--- src/rtl/mat_vec_mac.sv ---
// mat_vec_mac: captures a matrix/vector pair and streams one signed dot product per row
// through a single time-shared multiply-accumulate unit over a valid/ready handshake.
module mat_vec_mac #(
    parameter int DATA_SIZE   = 16,
    parameter int COLUMN_SIZE = 8,
    parameter int ROW_SIZE    = 8,
    parameter int ACC_SIZE    = 35,
    localparam int COL_W      = COLUMN_SIZE > 1 ? $clog2(COLUMN_SIZE) : 1,
    localparam int IDX_SIZE   = ROW_SIZE > 1 ? $clog2(ROW_SIZE) : 1
) (
    input  logic                                      clock,
    input  logic                                      reset,
    input  logic [DATA_SIZE*COLUMN_SIZE*ROW_SIZE-1:0] matIn,
    input  logic                                      matValid,
    input  logic [DATA_SIZE*COLUMN_SIZE-1:0]          vecIn,
    output logic signed [ACC_SIZE-1:0]                resOut,
    output logic [IDX_SIZE-1:0]                       resIdx,
    output logic                                      resValid,
    input  logic                                      resReady,
    output logic                                      busy,
    output logic                                      doneFlag,
    output logic                                      ovrFlag,
    input  logic                                      clrOvr
);
    typedef enum logic [1:0] {IDLE, MAC, OUT} state_t;
    state_t state;
    logic signed [DATA_SIZE-1:0]   m [COLUMN_SIZE][ROW_SIZE];
    logic signed [DATA_SIZE-1:0]   v [COLUMN_SIZE];
    logic [ACC_SIZE-1:0]           acc;
    logic [COL_W-1:0]              col;
    logic [IDX_SIZE-1:0]           row;
    logic signed [2*DATA_SIZE-1:0] prod;
    logic [ACC_SIZE-1:0]           sum;
    logic                          last_col;
    logic                          last_row;
    assign prod     = m[col][row] * v[col];
    assign sum      = acc + {{(ACC_SIZE-2*DATA_SIZE){prod[2*DATA_SIZE-1]}}, prod};
    assign last_col = col == COL_W'(COLUMN_SIZE-1);
    assign last_row = row == IDX_SIZE'(ROW_SIZE-1);
    assign busy     = state != IDLE;
    always_ff @(posedge clock or posedge reset) begin
        if (reset) begin
            state    <= IDLE;
            acc      <= '0;
            col      <= '0;
            row      <= '0;
            resOut   <= '0;
            resIdx   <= '0;
            resValid <= 1'b0;
            doneFlag <= 1'b0;
            ovrFlag  <= 1'b0;
            for (int c = 0; c < COLUMN_SIZE; c++) begin
                v[c] <= '0;
                for (int r = 0; r < ROW_SIZE; r++) m[c][r] <= '0;
            end
        end else begin
            doneFlag <= 1'b0;
            // a new overrun takes priority over a simultaneous clear
            if (matValid && state != IDLE) ovrFlag <= 1'b1;
            else if (clrOvr) ovrFlag <= 1'b0;
            case (state)
                IDLE: if (matValid) begin
                    for (int c = 0; c < COLUMN_SIZE; c++) begin
                        v[c] <= vecIn[c*DATA_SIZE +: DATA_SIZE];
                        for (int r = 0; r < ROW_SIZE; r++)
                            m[c][r] <= matIn[(c*ROW_SIZE+r)*DATA_SIZE +: DATA_SIZE];
                    end
                    row   <= '0;
                    col   <= '0;
                    acc   <= '0;
                    state <= MAC;
                end
                MAC: begin
                    acc <= sum;
                    col <= col + 1'b1;
                    if (last_col) begin
                        resOut   <= sum;
                        resIdx   <= row;
                        resValid <= 1'b1;
                        state    <= OUT;
                    end
                end
                OUT: if (resReady) begin
                    resValid <= 1'b0;
                    col      <= '0;
                    acc      <= '0;
                    if (last_row) begin
                        doneFlag <= 1'b1;
                        state    <= IDLE;
                    end else begin
                        row   <= row + 1'b1;
                        state <= MAC;
                    end
                end
                default: state <= IDLE;
            endcase
        end
    end
endmodule

--- config.mk ---
export PLATFORM = asap7
export DESIGN_NAME = mat_vec_mac
export DESIGN_NICKNAME = d
export VERILOG_FILES = /design/src/rtl/mat_vec_mac.sv
export SDC_FILE = /design/constraint.sdc
export NUM_CORES = 2
export LEC_CHECK = 0
export BUFFER_PORTS_ARGS = -buffer_cell BUFx2_ASAP7_75t_R
export CAP_MARGIN = 20
export CORE_ASPECT_RATIO = 0.9
export CORE_UTILIZATION = 53
export CORNER = BC
export DETAILED_ROUTE_END_ITERATION = 10
export HOLD_SLACK_MARGIN = 3.0
export PLACE_DENSITY = 0.79
export SETUP_SLACK_MARGIN = 2.0
export SYNTH_ARGS = -nofsm -noshare
export SYNTH_HDL_FRONTEND = slang
export SYNTH_SLANG_ARGS = --single-unit
--- constraint.sdc ---
# times in ps, capacitances in fF
create_clock -name clock -period 2590 [get_ports clock]
set_input_delay 129.5 -clock clock [delete_from_list [all_inputs] [get_ports clock]]
set_output_delay 129.5 -clock clock [all_outputs]
set_load 5 [all_outputs]
==> impl_metrics.csv <==
group,metric,value,unit
sta,post-route-min-period,1564,ps
grt,busiest_layer,"M2",
setup_path,r2r_end,"acc[34]$_DFFE_PP0P_",
setup_path,startpoint,"col[1]$_DFFE_PP0P_",
sta,period_share,0.604,
synth,syn_inst,8117,
setup_path,r2r_setup_slack,1026,ps
synth,ys_async_sr_fraction,1.00,
setup_path,rr_worst_depth,37,
sta,setup_viol,0,
synth,synth_fa_ha_area_frac,0.0472,
cells_and_area,final_common_cell,"NAND2x1",
clocking,cts_sinks,1236,
setup_path,cp-endpoint,"acc[34]$_DFFE_PP0P_",
routing,wire_per_inst,3.42,microns
hold_path,hold_class,"reg -> reg",
grt,m4_usage,0.114,
grt,grtUsagem2,0.406,
grt,grt_pass1_wl,50200,microns
sta,rsz0062_at_grt,"no",
clocking,cts_buffers,67,
floorplanning,die-area,0.00229,sq mm
grt,grt_use_total,0.182,
synth,yosys_warnings,1,
setup_path,crit_top_cell,"FAx1",
floorplanning,core,0.00209,sq mm
synth,synth_seq_cells,1236,
cells_and_area,nets,11438,
floorplanning,fp.dieH,45.5,microns
outcome,status,"finished, violations left",
cells_and_area,area_growth,13.8,%
setup_path,path_class,"reg -> reg",
clocking,cts_setup_buffers,0,
grt,grt_max_degree,149,
clocking,path_clk_slew,16,ps
grt,grt_pass1_vias,76140,
setup_path,cp_num_cells,37,
cells_and_area,num_antenna_cells,0,
cells_and_area,layout-drive-gt1-share,0.368,
floorplanning,initial_core_util,0.534,
routing,route.detailed.drc,0,
clocking,cts-htree-levels,3,
setup_path,cp_max_fo,120,
synth,synth-xor-area-share,0.0286,
sta,tightest_slew,369,ps
synth,synthDistinctLibCells,53,
clocking,worstSkewPairLatency,86,ps
setup_path,cpMaxStageDelayCell,"DFFASRHQNx1",
cells_and_area,fin_cells,10501,
cells_and_area,mostFrequentLayoutCells,"NAND2x1 (1,264), DFFASRHQNx1 (1,236), TIEHIx1 (1,236)",
clocking,root_buffer,"BUFx16f",
grt,grt_remaining_overflow,0,
floorplanning,placementRows,160,
clocking,cts_buffer_depth,3,
sta,fmax,639,MHz
synth,syn_avg_cell_area,0.137,sq um
setup_path,arrival,1629,ps
sta,drv_slew,233,
routing,drtPass1Iterations,4,
outcome,violations,"slew limit",
sta,slew_headroom,-0.152,
synth,synth-simple-area-share,0.168,
placed_design,gp_congestion,0.651,
routing,drt_wl_total,36000,microns
setup_path,r2r_start,"col[1]$_DFFE_PP0P_",
clocking,cts_hold_buf,0,
routing,num_vias,88182,
sta,hold_violations,0,
clocking,ctsResizeCount,0,
setup_path,max_stage_delay,120,ps
synth,synth_comb_area_leader,"compound AO/OA/AOI/OAI gates",
synth,ys.flop_type,"DFFASRHQNx1",
clocking,cts_tree,"built",
routing,routed_via_density,8.40,
placed_design,portBuffers,1198,
placed_design,dp_hpwl,27000,microns
grt,m3_usage,0.323,
floorplanning,ioPinCount,1199,
floorplanning,dieWidth,50.3,microns
synth,yosysSeqAreaShare,0.421,
setup_path,critPathLaunchType,"register",
sta,finClkSkew,12.3,ps
placed_design,placed_cells,10369,
sta,setup_tns,0,ps
routing,drt-initial-drc-count,3362,
flow_run,cap_violations,0,
routing,ant_nets,0,
synth,synth-compound-area-share,0.254,
setup_path,critPathCaptureType,"register",
setup_path,crit_family,"adder cells",
setup_path,required,2655,ps
setup_path,path_buf_inv,7,
synth,synth_area,0.00111,sq mm
-- worst reg2reg max path: cells and delay by family (launching register included) --
kind	cells	stage delay, ps
simple gates	7	219
compound gates	13	375
buf+inv	7	331
xor+xnor	1	33
flops	1	120
fa+ha+maj	9	469
-- through the flow --
step	util	setup WS (ps)	hold WS [ps]	instance area, sq um
6_report	0.607	1026	39.1	1270
5_1_grt	0.607	996	40.3	1270
4_1_cts	0.606	1099	39.3	1260
3_5_place_dp	0.587	1105	39.0	1230
3_3_place_gp	0.587	1127	38.5	1230
2_1_floorplan	-	65.1	37.4	1170
-- cell families (layout without fill, tap and decap cells) --
kind of cell	count (synthesis)	after routing
AO/OA/AOI/OAI	2695	2695
other	1	1236
buffers and inverters	1607	2355
XOR/XNOR	198	198
adder cells (fa/ha/maj)	271	271
AND/OR/NAND/NOR	2109	2109
flip-flops	1236	1236
-- flip-flops by register name, indices dropped and copies added (netlist names) --
register,flops
ovrFlag,1
doneFlag,1
acc,35
state,2
m,1024
v,128
row,3
col,3
resIdx,3
resOut,35
resValid,1
-- cell usage after synthesis (38+ instances only) --
cell type    instances  area [sq um]
DFFASRHQNx1       1236           469
OR2x2               38          3.32
AND2x2             182          15.9
XNOR2x2            117          18.8
AO33x2              42          6.12
OR3x1              303          26.5
BUFx2              593          43.2
MAJx2               38          4.99
OAI21x1             38          4.43
BUFx3               49          4.29
AND3x1             172          15.0
NOR2x1              90          7.87
INVx1              949          41.5
AO21x1             683          59.7
OA211x2            556          64.9
NAND2x1           1265           111
OA21x2            1230           126
FAx1               233          47.6
XOR2x2              73          11.7
-- layout make-up --
cell class / instances / area, sq um
fill: 10555 / 819
timing repair buffer: 1283 / 99.2
multi-input combinational: 5273 / 553
inverter: 951 / 41.7
tap: 401 / 11.7
clock inverter: 28 / 4.68
tie: 1236 / 54.1
sequential: 1236 / 469
clock buffer: 93 / 33.1
-- worst min-delay path by stage --
stage	from	endpoint	slack, ps	cells past startpoint
6_report	resOut[14]$_DFFE_PP0P_	resOut[14]$_DFFE_PP0P_	39	1
5_1_grt	resOut[14]$_DFFE_PP0P_	resOut[14]$_DFFE_PP0P_	40	1
3_3_place_gp	resOut[11]$_DFFE_PP0P_	resOut[11]$_DFFE_PP0P_	39	1
4_1_cts	resOut[14]$_DFFE_PP0P_	resOut[14]$_DFFE_PP0P_	39	1
2_1_floorplan	resOut[11]$_DFFE_PP0P_	resOut[11]$_DFFE_PP0P_	37	1
3_5_place_dp	resOut[14]$_DFFE_PP0P_	resOut[14]$_DFFE_PP0P_	39	1
-- routing by layer --
metal	up-vias	routed length [microns]
M6	2	43
M5	26	2380
M1	29109	-
M3	9685	15500
M7	-	10
M2	48124	10300
M4	1236	7740
Power is not shown: default switching activity piles up to over one toggle a cycle in this logic, so the estimate is an artifact.
